==> src/rtl/fetch_pkg.sv <==
// Shared constants and the FIFO entry type for the instruction-fetch stage.
package fetch_pkg;

  localparam int unsigned AWIDTH_DEF    = 32;
  localparam int unsigned DWIDTH_DEF    = 32;
  localparam logic [31:0] BASE_ADDR_DEF = 32'h0100_0000;
  localparam int unsigned INSN_BYTES    = 4;

  // One buffered instruction: the fetch address and the returned word.
  typedef struct packed {
    logic [AWIDTH_DEF-1:0] pc;
    logic [DWIDTH_DEF-1:0] insn;
  } fetch_entry_t;

endpackage

==> src/rtl/fetch_fifo.sv <==
// Small circular FIFO holding fetched instructions; flush empties it in one cycle.
module fetch_fifo
  import fetch_pkg::*;
#(
  parameter int unsigned DEPTH = 2,
  parameter type entry_t = fetch_entry_t
) (
  input  logic                   clk,
  input  logic                   rst_n,
  input  logic                   i_push,
  input  entry_t                 i_data,
  input  logic                   i_pop,
  input  logic                   i_flush,
  output entry_t                 o_head,
  output logic [$clog2(DEPTH):0] o_count
);

  localparam int unsigned PW = $clog2(DEPTH);
  localparam int unsigned CW = PW + 1;

  entry_t        r_mem [DEPTH];
  logic [PW-1:0] r_wr_ptr;
  logic [PW-1:0] r_rd_ptr;
  logic [CW-1:0] r_count;
  logic          w_push;
  logic          w_pop;

  // Flush wins over both push and pop; pop only when something is held.
  assign w_push = i_push && !i_flush;
  assign w_pop  = i_pop && (r_count != '0) && !i_flush;

  // Entry storage; cleared on reset so the head reads zero out of reset.
  always_ff @(posedge clk or negedge rst_n) begin
    if (!rst_n) begin
      for (int i = 0; i < int'(DEPTH); i++) begin
        r_mem[i] <= '0;
      end
    end else if (w_push) begin
      r_mem[r_wr_ptr] <= i_data;
    end
  end

  // Pointers and occupancy.
  always_ff @(posedge clk or negedge rst_n) begin
    if (!rst_n) begin
      r_wr_ptr <= '0;
      r_rd_ptr <= '0;
      r_count  <= '0;
    end else if (i_flush) begin
      r_wr_ptr <= '0;
      r_rd_ptr <= '0;
      r_count  <= '0;
    end else begin
      if (w_push) r_wr_ptr <= r_wr_ptr + PW'(1);
      if (w_pop)  r_rd_ptr <= r_rd_ptr + PW'(1);
      r_count <= r_count + CW'(w_push) - CW'(w_pop);
    end
  end

  assign o_head  = r_mem[r_rd_ptr];
  assign o_count = r_count;

endmodule

==> src/rtl/fetch_unit.sv <==
// Instruction-fetch stage: owns the PC, issues in-order word reads, buffers
// returned words with their PCs and hands them to decode. A redirect flushes
// buffered and in-flight instructions.
// Optional: define FETCH_PERF_EN to add the perf_fetched / perf_stall counters.
module fetch_unit
  import fetch_pkg::*;
#(
  parameter int unsigned       AWIDTH    = AWIDTH_DEF,
  parameter int unsigned       DWIDTH    = DWIDTH_DEF,
  parameter logic [AWIDTH-1:0] BASE_ADDR = AWIDTH'(BASE_ADDR_DEF),
  parameter int unsigned       DEPTH     = 2
) (
  input  logic              clk,
  input  logic              reset,
  output logic              req_valid,
  output logic [AWIDTH-1:0] req_addr,
  input  logic              req_ready,
  input  logic              rsp_valid,
  input  logic [DWIDTH-1:0] rsp_data,
  output logic              insn_valid,
  output logic [DWIDTH-1:0] insn,
  output logic [AWIDTH-1:0] insn_pc,
  input  logic              insn_ready,
  input  logic              redirect_valid,
  input  logic [AWIDTH-1:0] redirect_pc
`ifdef FETCH_PERF_EN
  ,
  output logic [31:0]       perf_fetched,
  output logic [31:0]       perf_stall
`endif
);

  localparam int unsigned       CW   = $clog2(DEPTH) + 1;
  localparam logic [AWIDTH-1:0] STEP = AWIDTH'(INSN_BYTES);

  typedef struct packed {
    logic [AWIDTH-1:0] pc;
    logic [DWIDTH-1:0] insn;
  } entry_t;

  logic [AWIDTH-1:0] r_pc;
  logic [AWIDTH-1:0] r_rsp_pc;
  logic [CW-1:0]     r_outstanding;
  logic [CW-1:0]     r_drop_cnt;

  logic [CW-1:0]     w_count;
  entry_t            w_head;
  entry_t            w_push_entry;
  logic              w_cap_ok;
  logic              w_accept;
  logic              w_rsp_ok;
  logic              w_keep;
  logic              w_pop;
  logic [AWIDTH-1:0] w_redirect_pc;
  logic [1:0]        w_unused_redirect_lsb;

  // Redirect targets are forced onto a word boundary.
  assign w_redirect_pc         = {redirect_pc[AWIDTH-1:2], 2'b00};
  assign w_unused_redirect_lsb = redirect_pc[1:0];

  // Issue only while buffered plus in-flight words leave room in the FIFO.
  assign w_cap_ok  = ((CW+1)'(w_count) + (CW+1)'(r_outstanding)) < (CW+1)'(DEPTH);
  assign req_valid = reset && !redirect_valid && w_cap_ok;
  assign req_addr  = r_pc;
  assign w_accept  = req_valid && req_ready;

  // A response with nothing outstanding is a protocol error and is ignored.
  assign w_rsp_ok  = rsp_valid && (r_outstanding != '0);
  assign w_keep    = w_rsp_ok && (r_drop_cnt == '0) && !redirect_valid;
  assign w_pop     = insn_valid && insn_ready && !redirect_valid;

  assign w_push_entry.pc   = r_rsp_pc;
  assign w_push_entry.insn = rsp_data;

  fetch_fifo #(
    .DEPTH   (DEPTH),
    .entry_t (entry_t)
  ) u_fifo (
    .clk     (clk),
    .rst_n   (reset),
    .i_push  (w_keep),
    .i_data  (w_push_entry),
    .i_pop   (w_pop),
    .i_flush (redirect_valid),
    .o_head  (w_head),
    .o_count (w_count)
  );

  assign insn_valid = (w_count != '0);
  assign insn       = w_head.insn;
  assign insn_pc    = w_head.pc;

  // Fetch PC and the PC tagged onto the next kept response.
  always_ff @(posedge clk or negedge reset) begin
    if (!reset) begin
      r_pc     <= BASE_ADDR;
      r_rsp_pc <= BASE_ADDR;
    end else if (redirect_valid) begin
      r_pc     <= w_redirect_pc;
      r_rsp_pc <= w_redirect_pc;
    end else begin
      if (w_accept) r_pc     <= r_pc + STEP;
      if (w_keep)   r_rsp_pc <= r_rsp_pc + STEP;
    end
  end

  // In-flight request count.
  always_ff @(posedge clk or negedge reset) begin
    if (!reset) begin
      r_outstanding <= '0;
    end else begin
      r_outstanding <= r_outstanding + CW'(w_accept) - CW'(w_rsp_ok);
    end
  end

  // Stale-response counter. Responses already marked stale are a subset of
  // the outstanding ones, so at a redirect every remaining in-flight word is
  // stale, less the one (if any) returning in the redirect cycle itself.
  always_ff @(posedge clk or negedge reset) begin
    if (!reset) begin
      r_drop_cnt <= '0;
    end else if (redirect_valid) begin
      r_drop_cnt <= r_outstanding - CW'(w_rsp_ok);
    end else if (w_rsp_ok && (r_drop_cnt != '0)) begin
      r_drop_cnt <= r_drop_cnt - CW'(1);
    end
  end

`ifdef FETCH_PERF_EN
  logic [31:0] r_perf_fetched;
  logic [31:0] r_perf_stall;

  // Delivered-instruction and decode-stall counters; redirect cycles excluded.
  always_ff @(posedge clk or negedge reset) begin
    if (!reset) begin
      r_perf_fetched <= '0;
      r_perf_stall   <= '0;
    end else begin
      if (w_pop) r_perf_fetched <= r_perf_fetched + 32'd1;
      if (insn_valid && !insn_ready && !redirect_valid) r_perf_stall <= r_perf_stall + 32'd1;
    end
  end

  assign perf_fetched = r_perf_fetched;
  assign perf_stall   = r_perf_stall;
`endif

  // Memory must never answer a request that was not made.
  a_rsp_has_req: assert property (@(posedge clk) disable iff (!reset)
    rsp_valid |-> (r_outstanding != '0));

  // Buffered plus in-flight words never exceed the FIFO depth.
  a_cap: assert property (@(posedge clk) disable iff (!reset)
    ((CW+1)'(w_count) + (CW+1)'(r_outstanding)) <= (CW+1)'(DEPTH));

endmodule
==> config.mk <==
export PLATFORM = asap7
export DESIGN_NAME = fetch_unit
export DESIGN_NICKNAME = d
export VERILOG_FILES = /design/src/rtl/fetch_pkg.sv /design/src/rtl/fetch_fifo.sv /design/src/rtl/fetch_unit.sv
export SDC_FILE = /design/constraint.sdc
export NUM_CORES = 1
export LEC_CHECK = 0
export BUFFER_PORTS_ARGS = -buffer_cell BUFx2_ASAP7_75t_R
export CAP_MARGIN = 0
export CORE_UTILIZATION = 63
export CORNER = TC
export DETAILED_ROUTE_END_ITERATION = 12
export PLACE_DENSITY = 0.88
export SLEW_MARGIN = 40
export SYNTH_ARGS = -nofsm -noshare
export SYNTH_HDL_FRONTEND = slang
export SYNTH_SLANG_ARGS = --single-unit
==> constraint.sdc <==
# times in ps, capacitances in fF
create_clock -name clk -period 480 [get_ports clk]
set_input_delay 24 -clock clk [delete_from_list [all_inputs] [get_ports clk]]
set_output_delay 24 -clock clk [all_outputs]
set_load 2 [all_outputs]
[After elaboration in Yosys (flattened, before gate mapping)]
Cells that the tools add are included.
W data, S select, Z words.
Cells by class
  magnitude comparators: 4
  div/mod/pow operators: 0
  reductions and logical operators: 23
  muxes and demuxes: 17
  multiply operators: 0
  shifts and indexed selects: 0
  bitwise logic cells: 2
  $add $sub $neg: 11
  eq/ne operators: 0
Operators with widths (number)
  $mux W64: 4
  $bwmux W128: 1
  $mux W32: 4
  $add A32 B3 Y32 const B: 2
  $demux W64 S1: 1
  $reduce_bool A2 Y1: 8
  $logic_and A1 B1 Y1: 13
  $mux W2: 3
  $sub A2 B1 Y2: 3
  $add A2 B1 Y2: 2
  $ge A2 B2 Y1 const B: 2
  $mux W1: 4
  $not A1 Y2: 2
  $add A2 B2 Y3: 1
  $lt A3 B2 Y1 const B: 1
  $add A1 B1 Y1 const B: 2
  $logic_not A2 Y1: 1
  $lt A2 B1 Y1 const B: 1
  $sub A2 B1 Y2 const B: 1
  $logic_not A1 Y1: 1
Word-level totals
  memories kept: 0
  ROM bits: 0
  bits in registers: 200
  word-level logic and storage cells: 68
  bits in latches: 0
  bits in writable memories: 0

[Depth between registers and ports, before layout]
Gate-level depths: netlist of run 1.
  depth after elaboration: 8
  mapped depth: 8

[Cells and area by module]
A second synthesis of run 1 with hierarchy kept.
Unflattened totals
  cell total of the unflattened synthesis: 1120
  area, all modules: 158.310 um^2
Modules (own cells, without submodules)
  fetch_fifo: area an instance 97.453 um^2, seq. area each 50.039 um^2, times used 1, cells an instance 660
  fetch_unit: area an instance 60.857 um^2, seq. area each 24.261 um^2, times used 1, cells an instance 460

[Least setup slack after synthesis of run 1]
Ideal clock, no wire load.
  path type: register to register
  start point: register r_rsp_pc[3]
  end point: register r_rsp_pc[30]
  slack: 160.5 ps
  buffers on the path: 1
  cell stages (with the launch flop): 7
  period minus slack after synthesis: 319.5 ps
  data arrival time: 300.6 ps
  path through: DFFASRHQNx1 -> OR4x1 -> OR4x1 -> BUFx3 -> OR4x1 -> XOR2x2 -> OA21x2
Between the ends
  longest elaborated chain between the ends: 3
Ends and longest elaborated chain
  from (decl): line fetch_unit.sv:42  | logic [AWIDTH-1:0] r_rsp_pc;
  from (signal assigned): line fetch_unit.sv:100  | r_rsp_pc <= w_redirect_pc;
  from (signal assigned): line fetch_unit.sv:103  | if (w_keep) r_rsp_pc <= r_rsp_pc + STEP;
  $add A32 B3 Y32: line fetch_unit.sv:103
  $mux W32: line fetch_unit.sv:103
  $mux W32: line fetch_unit.sv:98  | end else if (redirect_valid) begin
Every way passes these cells. The select of a mux whose other input is x is not followed.
A chain may end at the register's enable or synchronous reset.

[Final worst setup path of run 1]
  start point: register r_pc[2] (netlist: req_addr[2])
  end point: register r_pc[30] (netlist: req_addr[30])
Between the ends
  longest elaborated chain between the ends: 3
Ends and longest elaborated chain
  from (decl): line fetch_unit.sv:41  | logic [AWIDTH-1:0] r_pc;
  from (signal assigned): line fetch_unit.sv:99  | r_pc <= w_redirect_pc;
  from (signal assigned): line fetch_unit.sv:102  | if (w_accept) r_pc <= r_pc + STEP;
  $add A32 B3 Y32: line fetch_unit.sv:102
  $mux W32: line fetch_unit.sv:102
  $mux W32: line fetch_unit.sv:98
Every way passes these cells. The select of a mux whose other input is x is not followed.

==> results of run 1 <==
[layout by cell type (no fill, tap or decap), types with 15 or more instances in the layout]
cell type,Yosys,layout
OR3x1_ASAP7_75t_R,34,34
AND2x2_ASAP7_75t_R,29,29
OAI21x1_ASAP7_75t_R,15,15
OR2x2_ASAP7_75t_R,16,16
TIEHIx1_ASAP7_75t_R,1,192
INVx1_ASAP7_75t_R,111,111
DFFASRHQNx1_ASAP7_75t_R,192,192
NAND2x1_ASAP7_75t_R,108,108
AND3x1_ASAP7_75t_R,62,62
OR4x1_ASAP7_75t_R,35,35
BUFx10_ASAP7_75t_R,0,16
BUFx2_ASAP7_75t_R,72,347
AO21x1_ASAP7_75t_R,123,123
AOI21x1_ASAP7_75t_R,28,28
OA21x2_ASAP7_75t_R,110,110
NOR2x1_ASAP7_75t_R,45,45
[power breakdown]
part           internal, mW  switching (mW)  leakage (nW)
Clock                 0.164           0.192          6.90
Combinational         0.404           0.334          92.5
Sequential            0.602           0.111          32.3
[cell usage after synthesis]
cell                     instances  area [um2]
NOR2x1_ASAP7_75t_R              45        3.94
DFFASRHQNx1_ASAP7_75t_R        192        72.8
OR3x1_ASAP7_75t_R               34        2.97
INVx1_ASAP7_75t_R              111        4.86
TIEHIx1_ASAP7_75t_R              1      0.0437
AOI22x1_ASAP7_75t_R              1       0.146
OR5x1_ASAP7_75t_R               10        1.17
AO222x2_ASAP7_75t_R              2       0.350
OR4x2_ASAP7_75t_R                1       0.117
AOI211x1_ASAP7_75t_R             2       0.350
AO221x1_ASAP7_75t_R              6       0.875
AND5x1_ASAP7_75t_R               1       0.117
BUFx3_ASAP7_75t_R                6       0.525
AO21x1_ASAP7_75t_R             123        10.8
XOR2x2_ASAP7_75t_R              13        2.08
OA21x2_ASAP7_75t_R             110        11.2
AOI21x1_ASAP7_75t_R             28        3.27
OAI21x1_ASAP7_75t_R             15        1.75
AOI221x1_ASAP7_75t_R             1       0.204
AND3x1_ASAP7_75t_R              62        5.42
BUFx6f_ASAP7_75t_R               1       0.146
TIELOx1_ASAP7_75t_R              1      0.0437
NAND2x1_ASAP7_75t_R            108        9.45
AND4x1_ASAP7_75t_R               4       0.408
XNOR2x2_ASAP7_75t_R             11        1.76
OR2x2_ASAP7_75t_R               16        1.40
AND2x2_ASAP7_75t_R              29        2.54
BUFx2_ASAP7_75t_R               72        5.25
AO32x1_ASAP7_75t_R              13        1.52
AO31x2_ASAP7_75t_R               1       0.233
NOR3x1_ASAP7_75t_R               5       0.802
OR4x1_ASAP7_75t_R               35        3.57
OA211x2_ASAP7_75t_R              2       0.233
AO22x1_ASAP7_75t_R               7       0.919
[worst min-delay path, stage by stage]
cell                 delay, ps
BUFx2_ASAP7_75t_R           15
BUFx2_ASAP7_75t_R           18
BUFx2_ASAP7_75t_R           19
AO222x2_ASAP7_75t_R         29
[sequential cells by signal, summed over array words and instances (netlist names)]
register         flops
r_drop_cnt           2
u_fifo.r_wr_ptr      1
r_outstanding        2
req_addr            30
r_rsp_pc            30
u_fifo.r_mem       124
u_fifo.o_count       2
u_fifo.r_rd_ptr      1
[timing repair]
action | 4_1_cts | 5_1_grt
hold buffers | 184 | 3
endpoints found under the setup margin | 0 | 0
hold endpoints to repair | 164 | 3
[area by class of cell]
cell class,instances,area [um2],area share (%)
Multi-Input combinational cell,685,67.6,35.3
Sequential cell,192,72.8,38.0
Timing Repair Buffer,370,28.2,14.8
Tap cell,114,3.32,1.74
Clock inverter,15,2.57,1.34
Tie cell,196,8.57,4.48
Inverter,111,4.86,2.54
Clock buffer,17,3.37,1.76
[stage by stage]
| stage | hold slack [ps] | cells |
|---|---|---|
| global placement | 36.3 | 1474 |
| CTS | 0.963 | 1695 |
| global route | 0.470 | 1700 |
| finish | 4.05 | 1700 |
| detailed placement | 36.0 | 1479 |
| floorplan | -2.67 | 1263 |
[worst paths after layout]
check,startpoint,endpoint,slack (ps),cells after the start
setup / recovery,req_addr[2],req_addr[30],89,6
hold / removal,redirect_pc[28],req_addr[28],4,4
setup reg to reg,req_addr[2],req_addr[30],89,6
hold reg to reg,u_fifo.r_mem[105],u_fifo.r_mem[105],59,1
max in group asynchronous,reset,r_rsp_pc[24],348,4
min in group asynchronous,reset,req_addr[31],5,4
[logic make-up after synthesis]
kind of cell,after synthesis
DFF,192
and+or+nand+nor,350
xor gates and xnor gates,24
AOI/OAI and AO/OA,311
other,2
buffers and inverters,190
[per-layer routing]
layer / up-vias / global-route usage [%] / wire length, um
M1: 4422 / - / -
M2: 6476 / 31.0 / 1030
M3: 1124 / 27.9 / 1730
M4: 125 / 3.92 / 517
M5: 2 / 2.56 / 95
M6: 0 / 0 / 4
M7: - / 0 / 0
==> results.txt, run 1 <==
----------------------------------------------------
[Cells and area]
  Summed area of non-filler cells in the final layout ... 191 um2
  Layout area overhead ... 26.5%
  Final cell utilization of the core ... around 80%
  Fraction of final layout cells sized beyond drive strength 1 ... 37.0%
  Diode insertion count for antenna repair ... 0
  FILL cells ... 921
  Number of nets in the layout ... 1643

[Power]
  PD cells ... 9460 mW/mm2
  Overall power consumption ... 1.81 mW
  Worst ir drop on vdd ... roughly 0.0051 V
  Leakage power ... between 100 and 150 nW

[Synthesis]
  Compound-Gate Fraction of Synth Area ... 21.0%
  Synthesized area per cell ... 0.141 um2
  Share of synthesized area occupied by flip-flops and latches ... 48.1%
  Number of distinct standard cells referenced by the synthesized netlist ... 34
  Adder-cell share of the synthesized area ... 0%
  Post-synth design cell area ... 151 um2
  Synthesized instance count ... 1069
  Flip-flop and latch count after synthesis ... 192
  Combinational family with the most area after synthesis ... simple AND/OR/NAND/NOR gates
  Parity-gate share of the synthesized area counting xor and xnor cells ... around 2.5%
  Area share of and/or/nand/nor cells after synthesis ... a little over a fifth
  Yosys warns ... 1

[Clock network]
  Clock Latency Late Sink ... about 87 ps
  Level count of the clock H-tree ... 4
  Clock transition at path regs ... 20 ps
  Master cell of the clock root buffer ... BUFx4_ASAP7_75t_R
  Sink Count ... 192
  Post-CTS repair timing setup buffer count ... 0
  TritonCTS clock tree ... done
  Number of instances resized during post-cts repair ... 0
  CTS Buf Count ... 17
  Number of buffers on the longest clock path ... 2

[Place]
  HPWL after DPL ... 2110 um
  Placer congestion estimate ... ~0.57
  Worst slack after detailed placement ... between 100 and 150 ps
  IO Port Bufs ... 161
  Dpl cell area ... about 170 um2

[Worst setup path]
  Sort of element at the end of the critical path ... register
  Critical path class ... reg2reg
  Largest incremental delay on the critical path ... approximately 86 ps
  Worst EP arrival ... 470 ps
  Worst path required time ... 560 ps
  Top fanout value on the critical path ... 15
  Cell with the largest stage delay on the worst path ... OR4x1_ASAP7_75t_R
  Critical path's most frequent cell ... OR4x1_ASAP7_75t_R
  Kind of start point of the critical path ... register
  Cell Chain, Critical Path ... OR4x2 > OR4x1 > OR4x1 > AO21x1 > AO221x1 > BUFx2
  Top Family by Delay on Critical Path ... simple AND/OR/NAND/NOR gates
  Bufs and invs on worst path ... 1

[Route]
  DRT antenna net count ... 0
  Ratio of routed vias to standard cells ... 7.15
  First-iteration detailed-routing DRC count ... between 300 and 400
  Wire length after detailed routing ... 3380 um
  Drt wl/cell ... between 1.5 and 2 um
  Number of iterations in the first detailed-routing pass ... 6
  Via count of the routed design ... 12100
  DRC errors left ... 0

[STA]
  Max-slew violations ... 0
  Final number of hold-violating endpoints ... 0
  Post-route clock period utilization ... about four fifths
  Max Freq ... approximately 2600 MHz
  RSZ-0062 raised after global routing ... false
  Shortest clock period the worst path allows after layout ... 391 ps
  Slew headroom ... 35.9%
  Transition time at the pin with the least slew margin ... approximately 200 ps
  Worst Setup Slack, final ... 89.1 ps
  Final Setup Violations ... 0
  Total negative slack for setup checks ... 0 ps
  Worst clock skew on the final layout ... 6.62 ps

[Floorplan]
  Initial core utilization ... 63.6%
  Placeable core area ... 238 um2
  Die footprint ... 306 um2
  Width of the chip ... 17.5 um
  Number of I/O pins ... 168
  Std cell rows ... 57
  Die Height ... 17.5 um

[Global routing]
  Remaining global-route overflow ... 0
  Via count of the first global-routing pass ... 11100
  Maximum number of pins on one net before global-route repair ... 109
  Combined global-route utilization of all metal layers ... a little over an eighth
  Global-route wire length before repair ... 5380 um

[Run status]
  Result of the run ... completed

[Worst hold path]
  Hold WC Path Type ... in2reg

[Run]
  Maximum Capacitance Violations ... 0

----------------------------------------------------
No activity file was read; power rests on OpenSTA's default activity.
==> run 2: changes to the inputs <==
--- a/config.mk
+++ b/config.mk
@@ -7,10 +7,10 @@
 export LEC_CHECK = 0
 export BUFFER_PORTS_ARGS = -buffer_cell BUFx2_ASAP7_75t_R
 export CAP_MARGIN = 0
-export CORE_UTILIZATION = 63
+export CORE_UTILIZATION = 53
 export CORNER = TC
 export DETAILED_ROUTE_END_ITERATION = 12
-export PLACE_DENSITY = 0.88
+export PLACE_DENSITY = 0.79
 export SLEW_MARGIN = 40
 export SYNTH_ARGS = -nofsm -noshare
 export SYNTH_HDL_FRONTEND = slang
==> constraint.sdc (replaced) <==
# times in ps, capacitances in fF
create_clock -name clk -period 325 [get_ports clk]
set_input_delay 16.25 -clock clk [delete_from_list [all_inputs] [get_ports clk]]
set_output_delay 16.25 -clock clk [all_outputs]
set_load 2 [all_outputs]
==> run 2 against run 1 <==
Against the previous run: first-iteration DRC count increased by 4.7%; global-route usage is 1.4 points lower; critical path depth increased by 1; hold slack lost 1.3 ps; sequential cell count unchanged; total power rose by 50%; clock skew about the same; routed wire length is 5.3% higher; final area rose by 5.3%; utilization down 9.1 points; register-to-register slack got worse by 84 ps; via count is 4.6% higher; largest power group unchanged.
==> results.txt, run 2 (synthesis gave the netlist of run 1 again) <==
----------------------------------------------------
[Power]
  Internal cell power ... 1.77 mW
  Leakage power ... 146 nW
  Clock network fraction of design power ... 19.3%
  PD cells ... 13500 mW/mm2
  Psw ... roughly 0.94 mW
  Proportion of power drawn by combinational gates ... 42.5%
  Sequential share of power ... 38.2%
  Worst ir drop on vdd ... 0.00653 V
  Overall power consumption ... 2.71 mW
  Switching Share ... 34.8%

[Run status]
  Result of the run ... completed

[Clock network]
  TritonCTS clock tree ... done
  Clock transition at path regs ... around 21 ps
  Master cell of the clock root buffer ... BUFx4_ASAP7_75t_R
  Sink Count ... approximately 190
  Clock Latency Late Sink ... 88 ps
  CTS Buf Count ... 17
  Number of buffers on the longest clock path ... 2
  Level count of the clock H-tree ... 4

[STA]
  Max-slew violations ... 0
  Final Setup Violations ... 0
  Max Freq ... approximately 3100 MHz
  Worst hold margin ... 2.77 ps
  Post-route clock period utilization ... 98.6%
  Slew headroom ... 51.1%
  Shortest clock period the worst path allows after layout ... ~320 ps
  Worst clock skew on the final layout ... 6.65 ps
  Transition time at the pin with the least slew margin ... 157 ps
  Final number of hold-violating endpoints ... 0

[Worst setup path]
  Top fanout value on the critical path ... 12
  Sort of element at the end of the critical path ... register
  Critical path class ... reg2reg
  Worst EP arrival ... 387 ps
  Kind of start point of the critical path ... register
  Worst path required time ... between 300 and 400 ps

[Cells and area]
  Number of nets in the layout ... 1764
  Fraction of final layout cells sized beyond drive strength 1 ... 41.8%
  Layout area overhead ... 33.2%
  Diode insertion count for antenna repair ... 0
  Commonest cells after routing, fill and taps aside ... 409 x BUFx2_ASAP7_75t_R, 192 x DFFASRHQNx1_ASAP7_75t_R, 192 x TIEHIx1_ASAP7_75t_R, 123 x AO21x1_ASAP7_75t_R, 111 x INVx1_ASAP7_75t_R
  Summed area of non-filler cells in the final layout ... 201 um2
  Most common library cell in the layout ignoring fill and taps ... BUFx2_ASAP7_75t_R
  Max reg flops ... between 100 and 150
  Register bank with the most flops ... u_fifo.r_mem

[Floorplan]
  Std cell rows ... 62
  Die Height ... 18.9 um
  Number of I/O pins ... 168
  Width of the chip ... 18.9 um
  Die footprint ... 357 um2
  Placeable core area ... 282 um2
  Initial core utilization ... between 50% and 60%

[Route]
  Via count of the routed design ... 12700
  First-iteration detailed-routing DRC count ... 377
  DRT antenna net count ... 0
  Ratio of routed vias to standard cells ... 6.94
  Wl on M2 ... 1210 um
  Drt wl/cell ... 1.94 um
  Length of routed M3 wiring ... 1740 um
  DRC errors left ... 0
  Wire length after detailed routing ... 3560 um
  Wire length on M4 ... between 500 and 600 um
  Number of iterations in the first detailed-routing pass ... 4

[Place]
  Placer congestion estimate ... 0.532
  Dpl cell area ... roughly 180 um2
  IO Port Bufs ... 161
  HPWL after DPL ... 2320 um

[Global routing]
  Global-route wire length before repair ... about 5600 um
  Combined global-route utilization of all metal layers ... approximately an eighth
  Maximum number of pins on one net before global-route repair ... 80
  Remaining global-route overflow ... 0
  Via count of the first global-routing pass ... 11500

[Run]
  Maximum Capacitance Violations ... 0

[Worst hold path]
  Hold WC Path Type ... in2reg

----------------------------------------------------
-- run 2: changes by cell type in the layout (fill, tap and decap cells not counted), sizes merged --
cell,previous run,this run
BUF,387,510
CKINVDC,5,1
INV,121,123
-- run 2: per-stage QoR --
step                std cells  worst slack (ps)  util [%]  TNS [ps]
finish                   1831              4.71      71.4         0
global route             1831            -0.557      71.4    -0.720
CTS                      1823              3.68      71.1         0
detailed placement       1548              9.00      63.0         0
global placement         1546              8.67      62.7         0
floorplan                1263              5.52         -         0
-- run 2: cell type report --
type / instances / area (um2)
fill: 1260 / 80.6
clock inverter: 13 / 1.53
tie: 196 / 8.57
inverter: 111 / 4.86
tap: 124 / 3.62
timing repair buffer: 491 / 38.8
sequential: 192 / 72.8
clock buffer: 19 / 3.51
multi-input combinational: 685 / 67.8
-- run 2: power groups by stage --
stage	logic, mW	registers (mW)	clock network, mW
after floorplan	0.734	1.04	0
after global placement	1.01	1.04	0
after detailed placement	1.03	1.05	0
after CTS	1.14	1.03	0.525
after global routing	1.21	1.05	0.545
final	1.15	1.04	0.522
-- run 2: worst max-delay path, stage by stage, from the launching register on --
cell and delay [ps]:
DFFASRHQNx1_ASAP7_75t_R 75, AND2x2_ASAP7_75t_R 30, OR4x1_ASAP7_75t_R 51, BUFx6f_ASAP7_75t_R 29
OR3x2_ASAP7_75t_R 44, XNOR2x2_ASAP7_75t_R 30, OAI21x1_ASAP7_75t_R 12, BUFx2_ASAP7_75t_R 24
-- run 2: metal layers --
metal	global-route usage [%]	vias up	share of wire, %
M2	28.6	6896	34
M7	0	-	0
M6	0	0	0
M1	-	4664	-
M3	23.5	1035	49
M4	3.38	116	14
M5	3.15	0	3.1
-- run 2: worst paths after layout --
kind / start / endpoint / slack (ps) / cells after the start
worst min register to register: u_fifo.r_mem[119] / u_fifo.r_mem[119] / 58 / 1
min in group asynchronous: reset / u_fifo.o_count[0] / 3 / 5
worst max-delay path: r_outstanding[0] / r_rsp_pc[23] / 5 / 7
max in group asynchronous: reset / r_rsp_pc[24] / 216 / 6
worst max register to register: r_outstanding[0] / r_rsp_pc[23] / 5 / 7
worst min-delay path: redirect_pc[6] / req_addr[6] / 3 / 5
-- run 2: repair_timing --
action                                 in CTS  in global routing
setup endpoints to repair                   0                 28
hold buffers                              243                  4
setup buffers                               0                  2
endpoints found under the hold margin     189                  4
==> run 3: changes to the inputs <==
--- a/config.mk
+++ b/config.mk
@@ -14,4 +14,6 @@
 export SLEW_MARGIN = 40
 export SYNTH_ARGS = -nofsm -noshare
 export SYNTH_HDL_FRONTEND = slang
+export SYNTH_HIERARCHICAL = 1
+export SYNTH_MINIMUM_KEEP_SIZE = 0
 export SYNTH_SLANG_ARGS = --single-unit
==> run 3 against run 2 <==
Against the previous run: the flow now finishes with violations (negative setup slack); routed wire length is 4.1% higher; clock skew is 1.3 ps higher; sequential share of layout area is 0.60 points higher; die area is 4.2% higher; critical path depth stayed put; clock power is 2% higher; utilization is 2.4 points lower; synthesized cell count is 4.8% higher; sequential cell count is 4 higher; synthesized area is 4.7% higher; cell count is 0.22% higher; non-clock buffer count is 51 lower; largest power group unchanged; highest routed layer unchanged.
==> results.txt, run 3 <==
----------------------------------------------------
[Place]
  IO Port Bufs ... 163
  Number of cells after detailed placement ... 1571
  Placer congestion estimate ... approximately 0.60
  Worst slack after detailed placement ... 11.1 ps
  Dpl cell area ... 180 um2
  HPWL after DPL ... 2240 um

[STA]
  Slew headroom ... 36.5%
  Worst Setup Slack, final ... -30.5 ps
  Total negative slack for setup checks ... -504 ps
  Final Setup Violations ... 25
  Shortest clock period the worst path allows after layout ... 356 ps
  Transition time at the pin with the least slew margin ... approximately 200 ps
  Worst clock skew on the final layout ... 7.94 ps
  Worst hold margin ... 4.15 ps
  Max-slew violations ... 0
  Post-route clock period utilization ... 109%
  Final number of hold-violating endpoints ... 0
  Max Freq ... 2810 MHz

[Worst hold path]
  Cell count of the worst hold path ... 5
  Hold WC Path Type ... in2reg
  Hold path endpoint ... u_fifo/r_mem[94]
  Hold Crit Start ... rsp_data[30]

[Route]
  First-iteration detailed-routing DRC count ... 275
  Ratio of routed vias to standard cells ... 7.07
  Number of iterations in the first detailed-routing pass ... 4
  Length of routed M3 wiring ... about 1800 um
  Drt wl/cell ... 2.02 um
  Wire length on M4 ... ~500 um
  DRC errors left ... 0
  DRT antenna net count ... 0
  Wl on M2 ... 1280 um
  Via count of the routed design ... 13000
  Wire length after detailed routing ... between 3000 and 4000 um

[Synthesis]
  Leading cell type by number of instances after synthesis ... DFFASRHQNx1_ASAP7_75t_R
  Share of synthesized area occupied by flip-flops and latches ... 46.9%
  Cell types occupying the most area after synthesis ... DFFASRHQNx1_ASAP7_75t_R 47%, AO21x1_ASAP7_75t_R 6.2%, OA21x2_ASAP7_75t_R 4.9%
  Synthesized area per cell ... 0.141 um2
  Main synth FF type ... DFFASRHQNx1_ASAP7_75t_R
  Most common library cells after synthesis ... 196 x DFFASRHQNx1_ASAP7_75t_R, 142 x INVx1_ASAP7_75t_R, 113 x AO21x1_ASAP7_75t_R, 80 x NOR2x1_ASAP7_75t_R
  Post-synth ARST share ... 100%
  Top-area cell type share of the netlist area ... a little under half
  Yosys warns ... 33
  Flip-flop and latch count after synthesis ... 196
  Post-synth design cell area ... 158 um2
  Number of distinct standard cells referenced by the synthesized netlist ... 40
  Synthesized instance count ... 1120
  Top cell type by total area after synthesis ... DFFASRHQNx1_ASAP7_75t_R

[Global routing]
  Via count of the first global-routing pass ... about 12000
  Combined global-route utilization of all metal layers ... between 10% and 20%
  Global-route wire length before repair ... roughly 5700 um
  Remaining global-route overflow ... 0
  Maximum number of pins on one net before global-route repair ... 140

[Worst setup path]
  Worst EP arrival ... 433 ps
  Critical path class ... reg2reg
  Kind of start point of the critical path ... register
  Reg-to-reg endpoint ... u_fifo/r_mem[121]
  Sort of element at the end of the critical path ... register
  Worst path required time ... 403 ps
  Worst reg2reg path depth ... 7
  Top fanout value on the critical path ... 82
  Beginning of the worst register-to-register path ... r_outstanding[1]
  Worst R2R Setup Slack ... -31 ps

[Cells and area]
  Fraction of final layout cells sized beyond drive strength 1 ... 40.6%
  Number of nets in the layout ... 1766
  Most common library cell in the layout ignoring fill and taps ... BUFx2_ASAP7_75t_R
  Final cell utilization of the core ... 69.0%
  Commonest cells after routing, fill and taps aside ... 394 x BUFx2_ASAP7_75t_R, 196 x DFFASRHQNx1_ASAP7_75t_R, 196 x TIEHIx1_ASAP7_75t_R, 140 x INVx1_ASAP7_75t_R, 113 x AO21x1_ASAP7_75t_R
  Layout area overhead ... 27.8%
  Summed area of non-filler cells in the final layout ... 202 um2
  Diode insertion count for antenna repair ... 0
  Max reg flops ... ~130
  Register bank with the most flops ... u_fifo/r_mem
  Final Non-Filler Cells ... 1835

[Clock network]
  Clock transition at path regs ... 21 ps
  Number of buffers on the longest clock path ... 2
  TritonCTS clock tree ... done
  Clock Latency Late Sink ... 89 ps
  Sink Count ... approximately 200
  CTS Buf Count ... 17
  Level count of the clock H-tree ... 4
  Master cell of the clock root buffer ... BUFx4_ASAP7_75t_R

[Floorplan]
  Placeable core area ... between 200 and 300 um2
  Std cell rows ... 63
  Die Height ... 19.3 um
  Initial core utilization ... 54.0%
  Die footprint ... 372 um2
  Width of the chip ... 19.3 um
  Number of I/O pins ... 168

[Run status]
  Result of the run ... finished with violations
  Failing checks ... negative setup slack

[Run]
  Maximum Capacitance Violations ... 0

[Power]
  Worst ir drop on vdd ... 0.00552 V
  Leakage power ... 143 nW
  PD cells ... 11900 mW/mm2
  Overall power consumption ... 2.41 mW

----------------------------------------------------
-- run 3: cell count changes in the layout (fill, tap and decap cells not counted), moves of 13 or more --
| cell | delta |
|---|---|
| AND4x1_ASAP7_75t_R | +66 |
| INVx1_ASAP7_75t_R | +29 |
| OA21x2_ASAP7_75t_R | -34 |
| NOR2x1_ASAP7_75t_R | +34 |
| NAND2x1_ASAP7_75t_R | -31 |
| AOI21x1_ASAP7_75t_R | -27 |
| BUFx2_ASAP7_75t_R | -15 |
| AND3x1_ASAP7_75t_R | -54 |
| AO21x2_ASAP7_75t_R | +61 |
| XOR2x2_ASAP7_75t_R | -13 |
| BUFx3_ASAP7_75t_R | -33 |
-- run 3: kinds of logic (layout without fill, tap and decap cells) --
logic type      count (synthesis)  count (layout)  synth area share [%]
simple gates                  357             357                  21.0
compound gates                315             315                  20.5
buf+inv                       227             617                  9.18
flops                         196             196                  46.9
xor+xnor                       22              22                  2.25
other cells                     3             202                0.0829
-- run 3: critical path, stage by stage, from the launching register on --
cell and delay, ps:
DFFASRHQNx1_ASAP7_75t_R 66, AND2x2_ASAP7_75t_R 27, OR4x1_ASAP7_75t_R 47, INVx2_ASAP7_75t_R 20, AND3x2_ASAP7_75t_R 39, BUFx24_ASAP7_75t_R 32, NOR2x1_ASAP7_75t_R 29, AO21x2_ASAP7_75t_R 31
-- run 3: worst max path at each step --
stage	startpoint	endpoint
floorplan	r_rsp_pc[2]	r_rsp_pc[15]
global placement	r_rsp_pc[5]	r_rsp_pc[18]
detailed placement	r_rsp_pc[5]	r_rsp_pc[18]
CTS	u_fifo/r_rd_ptr	insn[5]
global route	r_outstanding[1]	u_fifo/r_mem[119]
finish	r_outstanding[1]	u_fifo/r_mem[121]
-- run 3: per-layer routing --
metal  global-route usage [%]  part of all wire [%]
M2                       28.0                    35
M3                       24.0                    50
M4                       3.22                    14
M5                       2.55                   2.3
M6                          0                     0
M7                          0                     0
-- run 3: what timing repair did --
item / CTS / global route
gates cloned: 0 / 1
hold buffers: 222 / 6
pin swaps: 0 / 3
resized for setup: 1 / 14
endpoints found under the setup margin: 22 / 83
endpoints found under the hold margin: 323 / 6
setup buffers: 0 / 3
-- run 3: power breakdown --
part / internal, mW / switching (mW) / leakage, nW
Clock: 0.266 / 0.269 / 6.92
Sequential: 0.783 / 0.138 / 32.3
Combinational: 0.540 / 0.409 / 104
Total: 1.59 / 0.817 / 143
-- run 3: final cells by class --
type / count / area [um2]
clock buffer: 23 / 4.04
clock inverter: 9 / 0.875
fill: 1469 / 90.7
inverter: 145 / 6.43
multi-input combinational: 694 / 69.5
sequential: 196 / 74.3
tap: 126 / 3.67
tie: 202 / 8.84
timing repair buffer: 440 / 34.6
